Note: the PDK is modified. The flow below ran on IHP SG13G2 with a modified .lib file, in which the cells' delays, pin capacitances and power were randomly rescaled. The results are therefore not those of the original IHP SG13G2. The other PDK files (.lef, .gds, wire RC) are unchanged.

$ cat src/rtl/hex_digit_counter.sv
// Four-digit hex up/down counter with a selectable-rate divider; each count
// nibble feeds one 7-segment hex decoder (count_o[3:0] = HEX0).
module hex_digit_counter #(
    parameter int DIV_BASE = 50_000_000
) (
    input  logic        clock_i,
    input  logic        reset_i,
    input  logic        enable_i,
    input  logic        up_i,
    input  logic [1:0]  speed_i,
    input  logic        load_i,
    input  logic [15:0] load_value_i,
    output logic [15:0] count_o,
    output logic        tick_o,
    output logic        wrap_o
);

    localparam int RD_W = ($clog2(4 * DIV_BASE) < 1) ? 1 : $clog2(4 * DIV_BASE);

    localparam logic [RD_W-1:0] RELOAD_00 = '0;
    localparam logic [RD_W-1:0] RELOAD_01 = RD_W'(DIV_BASE - 1);
    localparam logic [RD_W-1:0] RELOAD_10 = RD_W'(2 * DIV_BASE - 1);
    localparam logic [RD_W-1:0] RELOAD_11 = RD_W'(4 * DIV_BASE - 1);

    logic [15:0]     count_q, count_d;
    logic [RD_W-1:0] rd_q, rd_d;
    logic            tick_q, tick_d;
    logic            wrap_q, wrap_d;
    logic [1:0]      speed_q;
    logic            speed_valid_q;
    logic [RD_W-1:0] reload;
    logic            speed_chg;

    always_comb begin
        reload = RELOAD_00;
        case (speed_i)
            2'b00: reload = RELOAD_00;
            2'b01: reload = RELOAD_01;
            2'b10: reload = RELOAD_10;
            2'b11: reload = RELOAD_11;
            default: reload = RELOAD_00;
        endcase
    end

    // After reset there is no previous speed, so the first edge behaves as a
    // speed change and primes the divider with the rate then selected.
    assign speed_chg = !speed_valid_q || (speed_i != speed_q);

    always_comb begin
        count_d = count_q;
        rd_d    = rd_q;
        tick_d  = 1'b0;
        wrap_d  = 1'b0;
        if (load_i) begin
            count_d = load_value_i;
            rd_d    = reload;
        end else if (speed_chg) begin
            rd_d = reload;
        end else if (enable_i) begin
            if (rd_q == '0) begin
                count_d = up_i ? (count_q + 16'd1) : (count_q - 16'd1);
                rd_d    = reload;
                tick_d  = 1'b1;
                wrap_d  = up_i ? (&count_q) : (~|count_q);
            end else begin
                rd_d = rd_q - RD_W'(1);
            end
        end
    end

    always_ff @(posedge clock_i or posedge reset_i) begin
        if (reset_i) begin
            count_q       <= '0;
            rd_q          <= '0;
            tick_q        <= 1'b0;
            wrap_q        <= 1'b0;
            speed_q       <= 2'b00;
            speed_valid_q <= 1'b0;
        end else begin
            count_q       <= count_d;
            rd_q          <= rd_d;
            tick_q        <= tick_d;
            wrap_q        <= wrap_d;
            speed_q       <= speed_i;
            speed_valid_q <= 1'b1;
        end
    end

    assign count_o = count_q;
    assign tick_o  = tick_q;
    assign wrap_o  = wrap_q;

endmodule

$ cat config.mk
export PLATFORM = ihp-sg13g2
export DESIGN_NAME = hex_digit_counter
export DESIGN_NICKNAME = d
export VERILOG_FILES = /design/src/rtl/hex_digit_counter.sv
export SDC_FILE = /design/constraint.sdc
export NUM_CORES = 1
export LEC_CHECK = 0
export BUFFER_PORTS_ARGS = -buffer_cell sg13g2_buf_2
export CAP_MARGIN = 20
export CORE_UTILIZATION = 58
export CTS_BUF_LIST = sg13g2_buf_8 sg13g2_buf_16
export DETAILED_ROUTE_END_ITERATION = 6
export LIB_FILES = /design/modified/sg13g2_stdcell_typ_1p20V_25C.lib
export PLACE_DENSITY_LB_ADDON = 0.3
export SYNTH_ARGS = -nofsm -noshare
export SYNTH_HDL_FRONTEND = slang
export SYNTH_SLANG_ARGS = --single-unit
$ cat constraint.sdc
create_clock -name clock_i -period 3.34 [get_ports clock_i]
set_clock_uncertainty 0.2 [all_clocks]
set_input_delay 0.501 -clock clock_i [delete_from_list [all_inputs] [get_ports clock_i]]
set_output_delay 0.501 -clock clock_i [all_outputs]
set_load 0.03 [all_outputs]
$ cat ihp-sg13g2_excerpts/config.mk
# From ihp-sg13g2/config.mk (excerpt)
# The design's config.mk overrides what is set with ?=.
export DONT_USE_CELLS += \
sg13g2_lgcp_1 \
sg13g2_sighold \
sg13g2_slgcp_1 \
sg13g2_dfrbp_2
export CORE_MARGIN ?= 17.5
export PLACE_DENSITY ?= 0.65
export MIN_ROUTING_LAYER    ?= Metal2
export MAX_ROUTING_LAYER    ?= Metal5
$ cat ihp-sg13g2_excerpts/tech.lef
# From ihp-sg13g2/lef/sg13g2_tech.lef (excerpt)
LAYER Metal1
  TYPE ROUTING ;
  DIRECTION HORIZONTAL ;
  PITCH 0.42 ;
  WIDTH 0.16 ;
END Metal1
LAYER Metal2
  TYPE ROUTING ;
  DIRECTION VERTICAL ;
  PITCH 0.48 ;
  WIDTH 0.20 ;
END Metal2
LAYER Metal3
  TYPE ROUTING ;
  DIRECTION HORIZONTAL ;
  PITCH 0.42 ;
  WIDTH 0.20 ;
END Metal3
LAYER Metal4
  TYPE ROUTING ;
  DIRECTION VERTICAL ;
  PITCH 0.48 ;
  WIDTH 0.20 ;
END Metal4
LAYER Metal5
  TYPE ROUTING ;
  DIRECTION HORIZONTAL ;
  PITCH 0.42 ;
  WIDTH 0.20 ;
END Metal5
# From ihp-sg13g2/lef/sg13g2_stdcell.lef (excerpt)
SITE CoreSite
  CLASS CORE ;
  SIZE 0.48 BY 3.78 ;
END CoreSite
$ cat ihp-sg13g2_excerpts/setRC.tcl
# From ihp-sg13g2/setRC.tcl (excerpt)
# kohm/um and pF/um, for estimates until the routed wires are extracted.
set_layer_rc -layer Metal2 -resistance 2.53519E-03 -capacitance 1.69121E-04
set_layer_rc -layer Metal3 -resistance 1.54329E-03 -capacitance 1.82832E-04
set_layer_rc -layer Metal4 -resistance 6.31424E-04 -capacitance 1.66454E-04
set_layer_rc -layer Metal5 -resistance 6.84051E-04 -capacitance 8.57431E-05
set_wire_rc -signal -resistance 2.07259E-03 -capacitance 1.73072E-04
set_wire_rc -clock -resistance 2.48603E-03 -capacitance 1.44812E-04
$ cat ihp-sg13g2_excerpts/modified/cells.lib
/* Modified .lib (not the original IHP SG13G2 values) */
/* An excerpt, not the whole library; the values are the modified ones that the flow read. It holds,
   for a selection of cell families, the type with the most total area after synthesis of the first
   run. It also covers part of the worst setup path after layout of the first run. Delay tables are
   given for some arcs of that path, cut to the rows and columns near its slews and loads. Further
   tables are examples, with their first few index points only. Everything else is left out. */
/* /design/modified/sg13g2_stdcell_typ_1p20V_25C.lib (modified) */
library (sg13g2_stdcell_typ_1p20V_25C) {
  delay_model : table_lookup;
  capacitive_load_unit (1,pf);
  leakage_power_unit : "1pW";
  time_unit : "1ns";
  voltage_unit : "1V";
  input_threshold_pct_fall : 50;
  input_threshold_pct_rise : 50;
  nom_voltage : 1.2;
  output_threshold_pct_fall : 50;
  output_threshold_pct_rise : 50;
  slew_lower_threshold_pct_fall : 20;
  slew_lower_threshold_pct_rise : 20;
  slew_upper_threshold_pct_fall : 80;
  slew_upper_threshold_pct_rise : 80;
  power_lut_template (POWER_7x7ds1) {
    variable_1 : input_transition_time;
    variable_2 : total_output_net_capacitance;
  }
  lu_table_template (TIMING_DELAY_7x7ds1) {
    variable_1 : input_net_transition;
    variable_2 : total_output_net_capacitance;
  }
  power_lut_template (passive_POWER_7x1ds1) {
    variable_1 : input_transition_time;
  }
  cell (sg13g2_a21oi_1) {
    area : 9.072;
    cell_leakage_power : 225.52;
    pin (Y) {
      direction : "output";
      function : "!((A1*A2)+B1)";
    }
    pin (A1) {
      direction : "input";
      capacitance : 0.0036167;
    }
    pin (A2) {
      direction : "input";
      capacitance : 0.00365939;
    }
    pin (B1) {
      direction : "input";
      capacitance : 0.00345395;
    }
  }
  cell (sg13g2_a21oi_2) {
    area : 14.5152;
    pin (Y) {
      direction : "output";
      function : "!((A1*A2)+B1)";
      timing () {
        related_pin : "A2";
        timing_sense : negative_unate;
        timing_type : combinational;
        cell_rise (TIMING_DELAY_7x7ds1) {
          index_1 ("0.0966, 0.174");
          index_2 ("0.001, 0.0468");
          values ( \
            "0.102113, 0.284513", \
            "0.122896, 0.320698" \
          );
        }
      }
    }
    pin (A1) {
      direction : "input";
      capacitance : 0.00697565;
    }
    pin (A2) {
      direction : "input";
      capacitance : 0.00729634;
    }
    pin (B1) {
      direction : "input";
      capacitance : 0.00676813;
    }
  }
  cell (sg13g2_and2_1) {
    area : 9.072;
    cell_leakage_power : 198.158;
    pin (X) {
      direction : "output";
      function : "(A*B)";
      timing () {
        related_pin : "A";
        timing_sense : positive_unate;
        timing_type : combinational;
        cell_rise (TIMING_DELAY_7x7ds1) {
          index_1 ("0.0186, 0.0966, 0.174");
          index_2 ("0.001, 0.0234");
          values ( \
            "0.0848608, 0.172905", \
            "0.126064, 0.215354", \
            "0.153102, 0.24345" \
          );
        }
      }
    }
    pin (A) {
      direction : "input";
      capacitance : 0.00325448;
    }
    pin (B) {
      direction : "input";
      capacitance : 0.00324623;
    }
  }
  cell (sg13g2_buf_1) {
    area : 7.2576;
    cell_leakage_power : 130.174;
    pin (X) {
      direction : "output";
      function : "A";
      timing () {
        related_pin : "A";
        timing_sense : positive_unate;
        timing_type : combinational;
        cell_fall (TIMING_DELAY_7x7ds1) {
          index_1 ("0.0186, 0.0966, 0.174");
          index_2 ("0.039, 0.0648, 0.108");
          values ( \
            "0.141346, 0.198166, 0.293185", \
            "0.175314, 0.23218, 0.32721", \
            "0.196537, 0.253554, 0.348545" \
          );
        }
      }
    }
    pin (A) {
      direction : "input";
      capacitance : 0.00221812;
    }
  }
  cell (sg13g2_dfrbpq_1) {
    area : 48.9888;
    cell_leakage_power : 709.617;
    pin (Q) {
      direction : "output";
      function : "IQ";
      timing () {
        related_pin : "CLK";
        timing_sense : non_unate;
        timing_type : rising_edge;
        cell_fall (TIMING_DELAY_7x7ds1) {
          index_1 ("0.0186, 0.0966");
          index_2 ("0.001, 0.0234, 0.039");
          values ( \
            "0.163542, 0.221665, 0.258355", \
            "0.203408, 0.261664, 0.298499" \
          );
        }
      }
    }
    pin (CLK) {
      direction : "input";
      capacitance : 0.00365598;
      internal_power () {
        rise_power (passive_POWER_7x1ds1) {
          index_1 ("0.0186, 0.0966, 0.174");
          values ( \
            "0.0141399, 0.0136454, 0.0136792" \
          );
        }
      }
    }
    pin (D) {
      direction : "input";
      capacitance : 0.0018739;
    }
    pin (RESET_B) {
      direction : "input";
      capacitance : 0.00671439;
    }
    ff (IQ,IQN) {
      clear : "RESET_B'";
      clocked_on : "CLK";
      next_state : "D";
    }
  }
  cell (sg13g2_inv_1) {
    area : 5.4432;
    cell_leakage_power : 60.4831;
    pin (Y) {
      direction : "output";
      function : "!(A)";
      timing () {
        related_pin : "A";
        timing_sense : negative_unate;
        timing_type : combinational;
        cell_rise (TIMING_DELAY_7x7ds1) {
          index_1 ("0.0186, 0.0966");
          index_2 ("0.001, 0.0234, 0.039");
          values ( \
            "0.0265285, 0.109517, 0.165297", \
            "0.0513851, 0.164319, 0.222321" \
          );
        }
      }
    }
    pin (A) {
      direction : "input";
      capacitance : 0.00283878;
    }
  }
  cell (sg13g2_mux2_1) {
    area : 18.144;
    cell_leakage_power : 497.605;
    pin (X) {
      direction : "output";
      function : "(!S*A0)+(S*A1)";
      timing () {
        related_pin : "A0";
        timing_sense : positive_unate;
        timing_type : combinational;
        cell_rise (TIMING_DELAY_7x7ds1) {
          index_1 ("0.0186, 0.0966, 0.174");
          index_2 ("0.001, 0.0234");
          values ( \
            "0.0668757, 0.126655", \
            "0.0969375, 0.156998", \
            "0.117394, 0.178211" \
          );
        }
      }
    }
    pin (A0) {
      direction : "input";
      capacitance : 0.00316983;
    }
    pin (A1) {
      direction : "input";
      capacitance : 0.00328846;
    }
    pin (S) {
      direction : "input";
      capacitance : 0.00575735;
    }
  }
  cell (sg13g2_nand2_2) {
    area : 10.8864;
    pin (Y) {
      direction : "output";
      function : "!(A*B)";
      timing () {
        related_pin : "B";
        timing_sense : negative_unate;
        timing_type : combinational;
        cell_fall (TIMING_DELAY_7x7ds1) {
          index_1 ("0.0966, 0.174");
          index_2 ("0.001, 0.0468, 0.078");
          values ( \
            "0.0780035, 0.231408, 0.322811", \
            "0.0961878, 0.274316, 0.36986" \
          );
        }
      }
    }
    pin (A) {
      direction : "input";
      capacitance : 0.00637445;
    }
    pin (B) {
      direction : "input";
      capacitance : 0.00651297;
    }
  }
  cell (sg13g2_nand3_1) {
    area : 9.072;
    cell_leakage_power : 175.241;
    pin (Y) {
      direction : "output";
      function : "!(A*B*C)";
      internal_power () {
        related_pin : "C";
        rise_power (POWER_7x7ds1) {
          index_1 ("0.0186, 0.0966");
          index_2 ("0.001, 0.0234");
          values ( \
            "0.00344599, 0.00346345", \
            "0.00313491, 0.00330712" \
          );
        }
      }
    }
    pin (A) {
      direction : "input";
      capacitance : 0.00328294;
    }
    pin (B) {
      direction : "input";
      capacitance : 0.00343082;
    }
    pin (C) {
      direction : "input";
      capacitance : 0.00339625;
    }
  }
  cell (sg13g2_nor2_1) {
    area : 7.2576;
    cell_leakage_power : 104.484;
    pin (Y) {
      direction : "output";
      function : "!(A+B)";
    }
    pin (A) {
      direction : "input";
      capacitance : 0.00398329;
    }
    pin (B) {
      direction : "input";
      capacitance : 0.00382397;
    }
  }
  cell (sg13g2_nor4_1) {
    area : 10.8864;
    pin (Y) {
      direction : "output";
      function : "!(A+B+C+D)";
      timing () {
        related_pin : "B";
        timing_sense : negative_unate;
        timing_type : combinational;
        cell_rise (TIMING_DELAY_7x7ds1) {
          index_1 ("0.0186, 0.0966, 0.174");
          index_2 ("0.001, 0.0234, 0.039");
          values ( \
            "0.115412, 0.392929, 0.5835", \
            "0.141476, 0.420271, 0.611466", \
            "0.158907, 0.442115, 0.63371" \
          );
        }
      }
    }
    pin (A) {
      direction : "input";
      capacitance : 0.00391264;
    }
    pin (B) {
      direction : "input";
      capacitance : 0.00393393;
    }
    pin (C) {
      direction : "input";
      capacitance : 0.00389375;
    }
    pin (D) {
      direction : "input";
      capacitance : 0.00371069;
    }
  }
  cell (sg13g2_o21ai_1) {
    area : 9.072;
    cell_leakage_power : 216.554;
    pin (Y) {
      direction : "output";
      function : "!((A1+A2)*B1)";
      timing () {
        related_pin : "A1";
        timing_sense : negative_unate;
        timing_type : combinational;
        cell_rise (TIMING_DELAY_7x7ds1) {
          index_1 ("0.0186, 0.0966, 0.174");
          index_2 ("0.001, 0.0234, 0.039");
          values ( \
            "0.0634994, 0.212446, 0.314435", \
            "0.0905809, 0.24323, 0.345488", \
            "0.10819, 0.269577, 0.372209" \
          );
        }
      }
      internal_power () {
        related_pin : "B1";
        rise_power (POWER_7x7ds1) {
          index_1 ("0.0186, 0.0966");
          index_2 ("0.001, 0.0234, 0.039");
          values ( \
            "0.00158805, 0.00206962, 0.00206247", \
            "0.00144423, 0.0018483, 0.00188484" \
          );
        }
      }
    }
    pin (A1) {
      direction : "input";
      capacitance : 0.00364127;
    }
    pin (A2) {
      direction : "input";
      capacitance : 0.00360785;
    }
    pin (B1) {
      direction : "input";
      capacitance : 0.0034664;
    }
  }
  cell (sg13g2_or4_1) {
    area : 14.5152;
    cell_leakage_power : 219.673;
    pin (X) {
      direction : "output";
      function : "(A+B+C+D)";
      timing () {
        related_pin : "A";
        timing_sense : positive_unate;
        timing_type : combinational;
        cell_fall (TIMING_DELAY_7x7ds1) {
          index_1 ("0.3294, 0.6408");
          index_2 ("0.001, 0.0234");
          values ( \
            "0.423109, 0.569361", \
            "0.485535, 0.639632" \
          );
        }
      }
    }
    pin (A) {
      direction : "input";
      capacitance : 0.00230319;
    }
    pin (B) {
      direction : "input";
      capacitance : 0.00222246;
    }
    pin (C) {
      direction : "input";
      capacitance : 0.00219331;
    }
    pin (D) {
      direction : "input";
      capacitance : 0.00212024;
    }
  }
  cell (sg13g2_tiehi) {
    area : 7.2576;
    cell_leakage_power : 78.3892;
    pin (L_HI) {
      direction : "output";
      function : "1";
    }
  }
  cell (sg13g2_xnor2_1) {
    area : 14.5152;
    cell_leakage_power : 407.063;
    pin (Y) {
      direction : "output";
      function : "!(A^B)";
      timing () {
        related_pin : "A";
        timing_sense : non_unate;
        timing_type : combinational;
        cell_rise (TIMING_DELAY_7x7ds1) {
          index_1 ("0.0186, 0.0966");
          index_2 ("0.001, 0.0234, 0.039");
          values ( \
            "0.0647314, 0.221834, 0.328853", \
            "0.097506, 0.260114, 0.367566" \
          );
        }
      }
    }
    pin (A) {
      direction : "input";
      capacitance : 0.00663371;
    }
    pin (B) {
      direction : "input";
      capacitance : 0.00600421;
    }
  }
}
# results with the modified .lib
The excerpt's cells in the synthesized netlist of the first run
instances and area
  cell              number  area (um^2)
  dfrbpq_1          49      2400.5
  o21ai_1           36      326.6
  nand3_1           23      208.7
  nor2_1            26      188.7
  a21oi_1           19      172.4
  mux2_1            9       163.3
  and2_1            15      136.1
  nor4_1            12      130.6
  or4_1             9       130.6
  buf_1             17      123.4
  xnor2_1           8       116.1
  inv_1             21      114.3
  nand2_2           2       21.8
  a21oi_2           1       14.5
  tiehi             1       7.3
  other types (21)  144     1498.3
  all cells         392     5753.0

Worst setup path after layout of the first run, arc by arc
Loads are pin plus wire capacitance. Wire resistance can move a delay away from a plain table lookup.

start of the path
  kind = register -> register
  clock arrival at the launching flip-flop = 0.1710 ns

arc by arc
  cell      pins    edges       input wire delay (ns)  slew at the input (ns)  load capacitance (pF)  arc delay (ns)  output arrival (ns)
  dfrbpq_1  CLK->Q  rise->fall  0.0000                 0.0322                  0.0301                 0.2442          0.4152
  nor4_1    B->Y    fall->rise  0.0004                 0.1036                  0.0174                 0.3469          0.7626
  nand3_1   A->Y    rise->fall  0.0003                 0.3502                  0.0354                 0.5424          1.3052
  or4_1     A->X    fall->fall  0.0005                 0.4712                  0.0094                 0.5076          1.8133
  buf_1     A->X    fall->fall  0.0000                 0.1092                  0.0502                 0.2033          2.0167
  a21oi_2   A2->Y   fall->rise  0.0002                 0.1584                  0.0174                 0.1884          2.2054
  nand2_2   B->Y    rise->fall  0.0002                 0.1360                  0.0279                 0.1846          2.3902
  nand4_1   A->Y    fall->rise  0.0003                 0.1608                  0.0042                 0.1050          2.4955

at the end point
  data arrival time = 2.4955 ns
  required time = 3.1735 ns
  path slack = 0.6780 ns

# results with the modified .lib
==> flow_summary.json, run 1 <==
{
  "status": "finished clean",
  "initial_core_util_pct": 61.6,
  "grt_pass1_wl_um": 19300,
  "drc": 0,
  "fin_hold_ws_ns": 0.158,
  "clockBufferDepth": 2,
  "drt_iter0_drc": 327,
  "max_freq_mhz": 376,
  "post_dp_cell_area_sq_mm": 0.00618,
  "core_area_sq_mm": 0.00934,
  "portBuffers": 40,
  "ys_ff_latch": 49,
  "reg2reg_to": "rd_q[15]",
  "dieHeight_um": 135,
  "end_kind": "flop",
  "syn_inst": 392,
  "r2r_start": "rd_q[1]",
  "final_antenna_net_count": 0,
  "drt_wl_total_um": 11800,
  "grt_util_all_layers_pct": 9.34,
  "dp_hpwl_um": 9340,
  "hold_depth": 2,
  "area_delta_synth_final_pct": 11.8,
  "pre_cts_ws_ns": 0.737,
  "fin_util_pct": 68.8,
  "dr_wl_metal3_um": 5740,
  "htree_num_levels": 3,
  "power.leakage_nw": 299,
  "cts_buffers": 9,
  "synth_nets": 415,
  "holdPathEnd": "rd_q[22]",
  "ys_seq_area_share_pct": 41.7,
  "grt_pass1_vias": 3141,
  "finalCritPeriodShare_pct": 79.7,
  "tns_ns": 0,
  "dieArea_sq_mm": 0.0181,
  "cts_tree": "built",
  "worstSetupPathType": "flop to flop",
  "cts_setup_buffers": 0,
  "postSynthAreaPerCell_sq_um": 14.7,
  "ff2ff_setup_slack_ns": 0.68,
  "multi_input_area_sq_mm": 0.00304,
  "r2r_cells": 7,
  "cp.required_ns": 3.17,
  "worstPathMaxFanout": 8,
  "setup_ws_ns": 0.678,
  "cp.arrival_ns": 2.50,
  "rsz0062_at_grt": "false",
  "postCtsHoldBufs": 0,
  "p_per_area_mw_per_mm2": 258,
  "diodes": 0,
  "maxSlewViolCount": 0,
  "tightestPinTransition_ns": 0.487,
  "finalSetupViolations": 0,
  "nets": 478,
  "cts.repair.resized": 0,
  "grt_max_degree": 9,
  "hold_start": "rd_q[22]",
  "fillers": 485,
  "fin_crit_ns": 2.66,
  "taps": 0,
  "metal2Wirelength_um": 5430,
  "final_cell_mix": "49 x dfrbpq_1, 42 x buf_2, 36 x o21ai_1",
  "antenna_found_initial": 0,
  "first_pass_iters": 5,
  "drive_above_1_share_pct": 12.6,
  "wl_per_cell_um": 25.6,
  "clkLatencyLatePin_ns": 0.17,
  "viasPerCell": 6.80,
  "wl_metal4_um": 559,
  "clock-sinks": 49,
  "postLayoutCellArea_sq_mm": 0.00643,
  "io_pins": 41,
  "yosysWarningCount": 1,
  "seqCellArea_sq_mm": 0.00240,
  "cts_root_buffer": "buf_8",
  "crit_path_start_kind": "flop",
  "layout_commonest_cell": "dfrbpq_1",
  "slew_headroom_pct": 80.6,
  "gp_congestion": 0.503,
  "synth_area_sq_mm": 0.00575,
  "drv_fanout": 0,
  "overflow": 0,
  "row_count": 25,
  "clk_pin_slew_ns": 0.03,
  "via_count": 3127,
  "irDropWorstVdd_v": 0.00245,
  "fp.dieW_um": 135,
  "hold_path_class": "flop to flop",
  "ys_types": 36,
  "drv_cap": 0,
  "finalHoldViolCount": 0
}
layer usage:
layer   GRT usage, %  part of all wire [%]
Metal2          22.2                    46
Metal3          15.9                    49
Metal4             0                   4.8
Metal5             0                  0.31
cell type report:
cell class                      count  area share (%)
Sequential cell                    49            37.3
Timing Repair Buffer               73            9.42
Clock inverter                      7           0.593
Tie cell                            1           0.113
Clock buffer                        9            3.30
Inverter                           22            1.89
Multi-Input combinational cell    299            47.3
cells in the mapped netlist:
cell	number	area, sq um
dfrbpq_1	49	2400
o21ai_1	36	327
nand2_1	28	203
nor2_1	26	189
nand3_1	23	209
inv_1	21	114
a21oi_1	19	172
buf_1	17	123
nor3_1	17	154
and2_1	15	136
nor2b_1	14	127
nor4_1	12	131
a22oi_1	11	119
or2_1	11	99.8
nand4_1	10	109
a221oi_1	9	131
mux2_1	9	163
or4_1	9	131
nand2b_1	8	72.6
xnor2_1	8	116
a21o_1	7	88.9
nand3b_1	6	76.2
or3_1	5	63.5
xor2_1	5	72.6
and4_1	4	58.1
buf_2	2	18.1
nand2_2	2	21.8
a21o_2	1	14.5
a21oi_2	1	14.5
and3_1	1	12.7
buf_4	1	14.5
buf_8	1	23.6
inv_2	1	7.26
nor2_2	1	10.9
nor4_2	1	21.8
tiehi	1	7.26
sequential cells by signal, indices dropped and copies added, names as in the netlist:
register	flops
rd_q	28
wrap_o	1
tick_o	1
speed_valid_q	1
count_o	16
speed_q	2
worst max-delay path, cell delays in order, from the launching register on:
cell	delay (ns)
dfrbpq_1	0.24
nor4_1	0.35
nand3_1	0.54
or4_1	0.51
buf_1	0.20
a21oi_2	0.19
nand2_2	0.18
nand4_1	0.11
logic make-up after synthesis:
logic type / count (synthesis) / share of synthesized area [%]
mux: 9 / 2.84
buf+inv: 43 / 5.24
compound gates: 84 / 15.1
xor+xnor: 13 / 3.28
simple gates: 193 / 31.7
flops: 49 / 41.7
other cells: 1 / 0.126
power by group:
part	total (mW)	switching [mW]	internal, mW
clock network	0.391	0.171	0.220
logic	0.177	0.102	0.0747
registers	1.09	0.0353	1.05
metrics by stage:
stage	instances	power [mW]
2_1_floorplan	392	1.22
3_3_place_gp	444	1.27
3_5_place_dp	444	1.27
4_1_cts	460	1.66
5_1_grt	460	1.70
6_report	460	1.66
how the worst max path moves through the flow:
stage               cells after the start  slack [ns]     from         end
floorplan                               1        0.95  reset_i  count_o[0]
global placement                        7        0.85  rd_q[1]    rd_q[15]
detailed placement                      7        0.74  rd_q[1]    rd_q[15]
CTS                                     7        0.72  rd_q[1]    rd_q[15]
global route                            7        0.48  rd_q[1]    rd_q[15]
finish                                  7        0.68  rd_q[1]    rd_q[15]
Power figures use the tool's default switching activity.
==> run 2: changes to the inputs <==
CORE_UTILIZATION = 53   (was 58)
clock period = 2.43 ns   (was 3.34 ns; I/O delays follow)
# results with the modified .lib
==> run 2 against run 1 <==
Net effect: cell count increased by 5.4%; sequential power increased by 38%; combinational power increased by 39%; core utilization decreased by 6.0 points; worst setup slack got worse by 0.53 ns; clock-buffer cell count unchanged; hold slack got worse by 0.0019 ns; critical path depth increased by 2; global-route usage decreased by 0.33 points; die area increased by 6.9%; first-iteration DRC count decreased by 25%; largest power group unchanged.
==> flow_summary.json, run 2 (synthesis gave the netlist of run 1 again) <==
{
  "slew_headroom_pct": 83.7,
  "finalSetupViolations": 0,
  "maxSlewViolCount": 0,
  "drt_wl_total_um": 12300,
  "diodes": 0,
  "drt_iter0_drc": 245,
  "cp.arrival_ns": 2.12,
  "antenna_found_initial": 0,
  "tightestPinTransition_ns": 0.409,
  "finalHoldViolCount": 0,
  "crit_path_start_kind": "flop",
  "grt_pass1_wl_um": 20300,
  "area_delta_synth_final_pct": 15.5,
  "rsz0062_at_grt": "true",
  "via_count": 3165,
  "regMostFlops": "rd_q",
  "r2r_cells": 9,
  "postCtsHoldBufs": 0,
  "taps": 0,
  "p_total_mw": 2.29,
  "initial_core_util_pct": 54.4,
  "endpoint": "count_o[13]",
  "fp.dieW_um": 139,
  "drv_cap": 0,
  "dp_hpwl_um": 9550,
  "fillers": 573,
  "htree_num_levels": 3,
  "portBuffers": 40,
  "ff2ff_setup_slack_ns": 0.15,
  "postLayoutCellArea_sq_mm": 0.00664,
  "status": "finished clean",
  "fin_crit_ns": 2.28,
  "use_metal4_pct": 0.386,
  "drv_fanout": 0,
  "row_count": 27,
  "cp.required_ns": 2.27,
  "io_pins": 41,
  "power_switching_mw": 0.432,
  "cts_buffers": 9,
  "use_metal2_pct": 22.7,
  "drive_above_1_share_pct": 13.2,
  "dieArea_sq_mm": 0.0194,
  "layout_commonest_cell": "buf_1",
  "wl_per_cell_um": 25.3,
  "cts_tree": "built",
  "core_area_sq_mm": 0.0106,
  "drc": 0,
  "clkLatencyLatePin_ns": 0.17,
  "reg2reg_to": "count_o[13]",
  "p_per_area_mw_per_mm2": 345,
  "final_cell_mix": "50 x buf_1, 49 x dfrbpq_1, 46 x buf_2",
  "cts_root_buffer": "buf_8",
  "final_antenna_net_count": 0,
  "overflow": 0,
  "grt_use_metal3_pct": 14.1,
  "p_comb_share_pct": 10.8,
  "worstSetupPathType": "flop to flop",
  "post_dp_cell_area_sq_mm": 0.00632,
  "pre_cts_ws_ns": 0.0927,
  "end_kind": "flop",
  "p_clk_share_pct": 23.8,
  "cp-startpoint": "rd_q[17]",
  "p_int_mw": 1.86,
  "clock-sinks": 49,
  "clk_pin_slew_ns": 0.03,
  "grt_util_all_layers_pct": 9.02,
  "grt_max_degree": 9,
  "largest_reg_flops": 28,
  "hold_path_class": "flop to flop",
  "power.leakage_nw": 385,
  "dieHeight_um": 139,
  "gp_congestion": 0.460,
  "setup_ws_ns": 0.148,
  "first_pass_iters": 4,
  "top_usage_layer": "Metal2",
  "nets": 503,
  "tns_ns": 0,
  "irDropWorstVdd_v": 0.00307,
  "r2r_start": "rd_q[17]",
  "clockBufferDepth": 2,
  "max_freq_mhz": 438,
  "finalCritPeriodShare_pct": 93.9,
  "netSwitchingFraction_pct": 18.8,
  "viasPerCell": 6.53,
  "p_seq_share_pct": 65.4,
  "grt_pass1_vias": 3269,
  "worstPathMaxFanout": 6
}
## run 2: cell types whose count changed in the layout (fill, tap and decap cells not counted), sizes merged
cell / before / now
buf: 82 / 107
## run 2: stage by stage
step | instances | util [%] | hold slack (ns)
after floorplan | 392 | - | 0.117
after global placement | 461 | 59.7 | 0.145
after detailed placement | 461 | 59.7 | 0.146
after CTS | 477 | 62.1 | 0.153
after global routing | 485 | 62.8 | 0.152
final | 485 | 62.8 | 0.156
## run 2: cell type report
cell class | count | area (sq um) | share of cell area, %
Clock buffer | 9 | 212 | 3.20
Clock inverter | 7 | 38.1 | 0.574
Inverter | 22 | 122 | 1.83
Multi-Input combinational cell | 299 | 3040 | 45.8
Tie cell | 1 | 7.26 | 0.109
Timing Repair Buffer | 98 | 818 | 12.3
Sequential cell | 49 | 2400 | 36.1
## run 2: metal layers
layer   vias up  wire length, um
Metal4        0              891
Metal3      134             5250
Metal2     1412             6120
Metal5        -                0
Metal1     1619                -
## run 2: power by group through the flow
stage | Clock (mW) | Combinational, mW | Sequential (mW)
floorplan | 0 | 0.154 | 1.52
global placement | 0 | 0.239 | 1.51
detailed placement | 0 | 0.242 | 1.51
CTS | 0.552 | 0.244 | 1.50
global route | 0.584 | 0.270 | 1.50
finish | 0.546 | 0.246 | 1.50
## run 2: worst min path at each step
stage                          start          to  slack, ns  cells after the start
after floorplan             rd_q[22]    rd_q[22]       0.12                      2
after global placement      rd_q[27]    rd_q[27]       0.15                      2
after detailed placement    rd_q[27]    rd_q[27]       0.15                      2
after CTS                 speed_i[1]  speed_q[1]       0.15                      1
after global routing      speed_i[1]  speed_q[1]       0.15                      1
final                       rd_q[27]    rd_q[27]       0.16                      2
## run 2: what timing repair did
| item | in CTS | in global routing |
|---|---|---|
| setup endpoints to repair | 0 | 20 |
| setup buffers | 0 | 8 |
| gates resized for setup | 0 | 3 |
## run 2: worst max-delay path, cell delays in order (launching register included)
cell	delay [ns]
dfrbpq_1	0.22
or4_1	0.37
or4_1	0.37
buf_1	0.10
nor4_1	0.13
buf_2	0.15
buf_2	0.09
nand4_1	0.23
xor2_1	0.19
o21ai_1	0.10
==> run 3: changes to the inputs <==
BUFFER_PORTS_ARGS = -buffer_cell sg13g2_buf_4   (was -buffer_cell sg13g2_buf_2)
CTS_BUF_LIST = default   (was sg13g2_buf_8 sg13g2_buf_16)
GPL_ROUTABILITY_DRIVEN = 0   (was default)
# results with the modified .lib
==> run 3 against run 2 <==
Net effect: first-iteration DRC count is 31% higher; global-route usage down 0.24 points; clock power fell by 12%; wire length shrank 0.15%; critical path type unchanged; largest cell class unchanged.
==> flow_summary.json, run 3 (synthesis gave the netlist of run 1 again) <==
{
  "end_kind": "flop",
  "placed_cells": 466,
  "hold_path_class": "input pin to flop",
  "fp.dieW_um": 139,
  "row_count": 27,
  "drive_above_1_share_pct": 14.0,
  "final_antenna_net_count": 0,
  "fin_crit_ns": 2.31,
  "hold_start": "speed_i[1]",
  "initial_core_util_pct": 54.4,
  "status": "finished clean",
  "regMostFlops": "rd_q",
  "drv_fanout": 0,
  "layout_commonest_cell": "buf_1",
  "via_count": 3263,
  "fin_hold_ws_ns": 0.0526,
  "power.leakage_nw": 369,
  "hold_depth": 1,
  "nets": 510,
  "max_freq_mhz": 432,
  "pre_cts_ws_ns": 0.0480,
  "drt_iter0_drc": 322,
  "grt_util_all_layers_pct": 8.78,
  "area_delta_synth_final_pct": 19.5,
  "dp_hpwl_um": 9670,
  "postCtsHoldBufs": 0,
  "crit_path_start_kind": "flop",
  "worstSetupPathType": "flop to flop",
  "clockBufferDepth": 2,
  "post_dp_cell_area_sq_mm": 0.00656,
  "cp.required_ns": 2.32,
  "holdPathEnd": "speed_q[1]",
  "drv_cap": 0,
  "overflow": 0,
  "tightestPinTransition_ns": 0.447,
  "final_cells": 492,
  "dieArea_sq_mm": 0.0194,
  "grt_max_degree": 9,
  "r2r_cells": 6,
  "largest_reg_flops": 28,
  "cts_tree": "built",
  "portBuffers": 40,
  "finalSetupViolations": 0,
  "wl_per_cell_um": 24.9,
  "grt_pass1_vias": 3151,
  "tns_ns": 0,
  "finalCritPeriodShare_pct": 95.2,
  "clkLatencyLatePin_ns": 0.24,
  "diodes": 0,
  "first_pass_iters": 4,
  "antenna_found_initial": 0,
  "htree_num_levels": 3,
  "cp.arrival_ns": 2.20,
  "clk_pin_slew_ns": 0.06,
  "drt_wl_total_um": 12200,
  "finalHoldViolCount": 0,
  "drc": 0,
  "p_per_area_mw_per_mm2": 326,
  "seqCellArea_sq_mm": 0.00240,
  "core_area_sq_mm": 0.0106,
  "final_cell_mix": "59 x buf_1, 57 x buf_4, 49 x dfrbpq_1",
  "cts_buffers": 9,
  "multi_input_area_sq_mm": 0.00304,
  "taps": 0,
  "setup_ws_ns": 0.117,
  "viasPerCell": 6.63,
  "reg2reg_to": "rd_q[15]",
  "postLayoutCellArea_sq_mm": 0.00687,
  "io_pins": 41,
  "irDropWorstVdd_v": 0.00375,
  "clock-sinks": 49,
  "maxSlewViolCount": 0,
  "fillers": 567,
  "slew_headroom_pct": 82.2,
  "r2r_start": "rd_q[18]",
  "cts_root_buffer": "buf_4",
  "fin_util_pct": 65.0,
  "dieHeight_um": 139,
  "worstPathMaxFanout": 7,
  "ff2ff_setup_slack_ns": 0.12,
  "grt_pass1_wl_um": 19600,
  "p_total_mw": 2.24
}
[run 3: changes by cell type in the layout (fill, tap and decap cells not counted)]
cell | before | now
buf_4 | 1 | 57
buf_1 | 50 | 59
buf_2 | 46 | 5
buf_8 | 10 | 0
inv_1 | 28 | 21
[run 3: routing by layer]
layer	vias to the layer above	GRT usage (%)	wire [um]
Metal5	-	0	25
Metal4	2	0.217	990
Metal3	145	13.4	5280
Metal1	1633	-	-
Metal2	1483	22.7	5950
[run 3: layout make-up]
| type | count | share of cell area, % |
|---|---|---|
| sequential | 49 | 34.9 |
| timing repair buffer | 105 | 15.5 |
| clock buffer | 16 | 3.38 |
| multi-input combinational | 299 | 44.3 |
| inverter | 22 | 1.77 |
| tie | 1 | 0.106 |
[run 3: timing repair]
| item | CTS | global route |
|---|---|---|
| setup endpoints to repair | 0 | 24 |
| setup buffers | 0 | 10 |
| resized for setup | 0 | 3 |
[run 3: power breakdown]
group	switching, mW	internal (mW)	total, mW
clock network	0.223	0.260	0.483
registers	0.0506	1.44	1.49
logic	0.138	0.127	0.265
total	0.412	1.83	2.24
[run 3: worst max-delay path by stage]
| stage | from | endpoint | slack, ns | cells past startpoint |
|---|---|---|---|---|
| floorplan | reset_i | count_o[0] | 0.18 | 1 |
| global placement | rd_q[18] | rd_q[15] | 0.12 | 6 |
| detailed placement | rd_q[18] | rd_q[8] | 0.05 | 6 |
| global route | rd_q[18] | rd_q[15] | -0.008 | 6 |
| CTS | rd_q[18] | rd_q[15] | 0.04 | 6 |
| finish | rd_q[18] | rd_q[15] | 0.12 | 6 |
[run 3: worst max-delay path, stage by stage (launching register included)]
cell and delay, ns:
dfrbpq_1 0.23, or4_1 0.36, or4_1 0.40, or4_1 0.46, nand2_2 0.16, or4_1 0.21
nand4_1 0.14
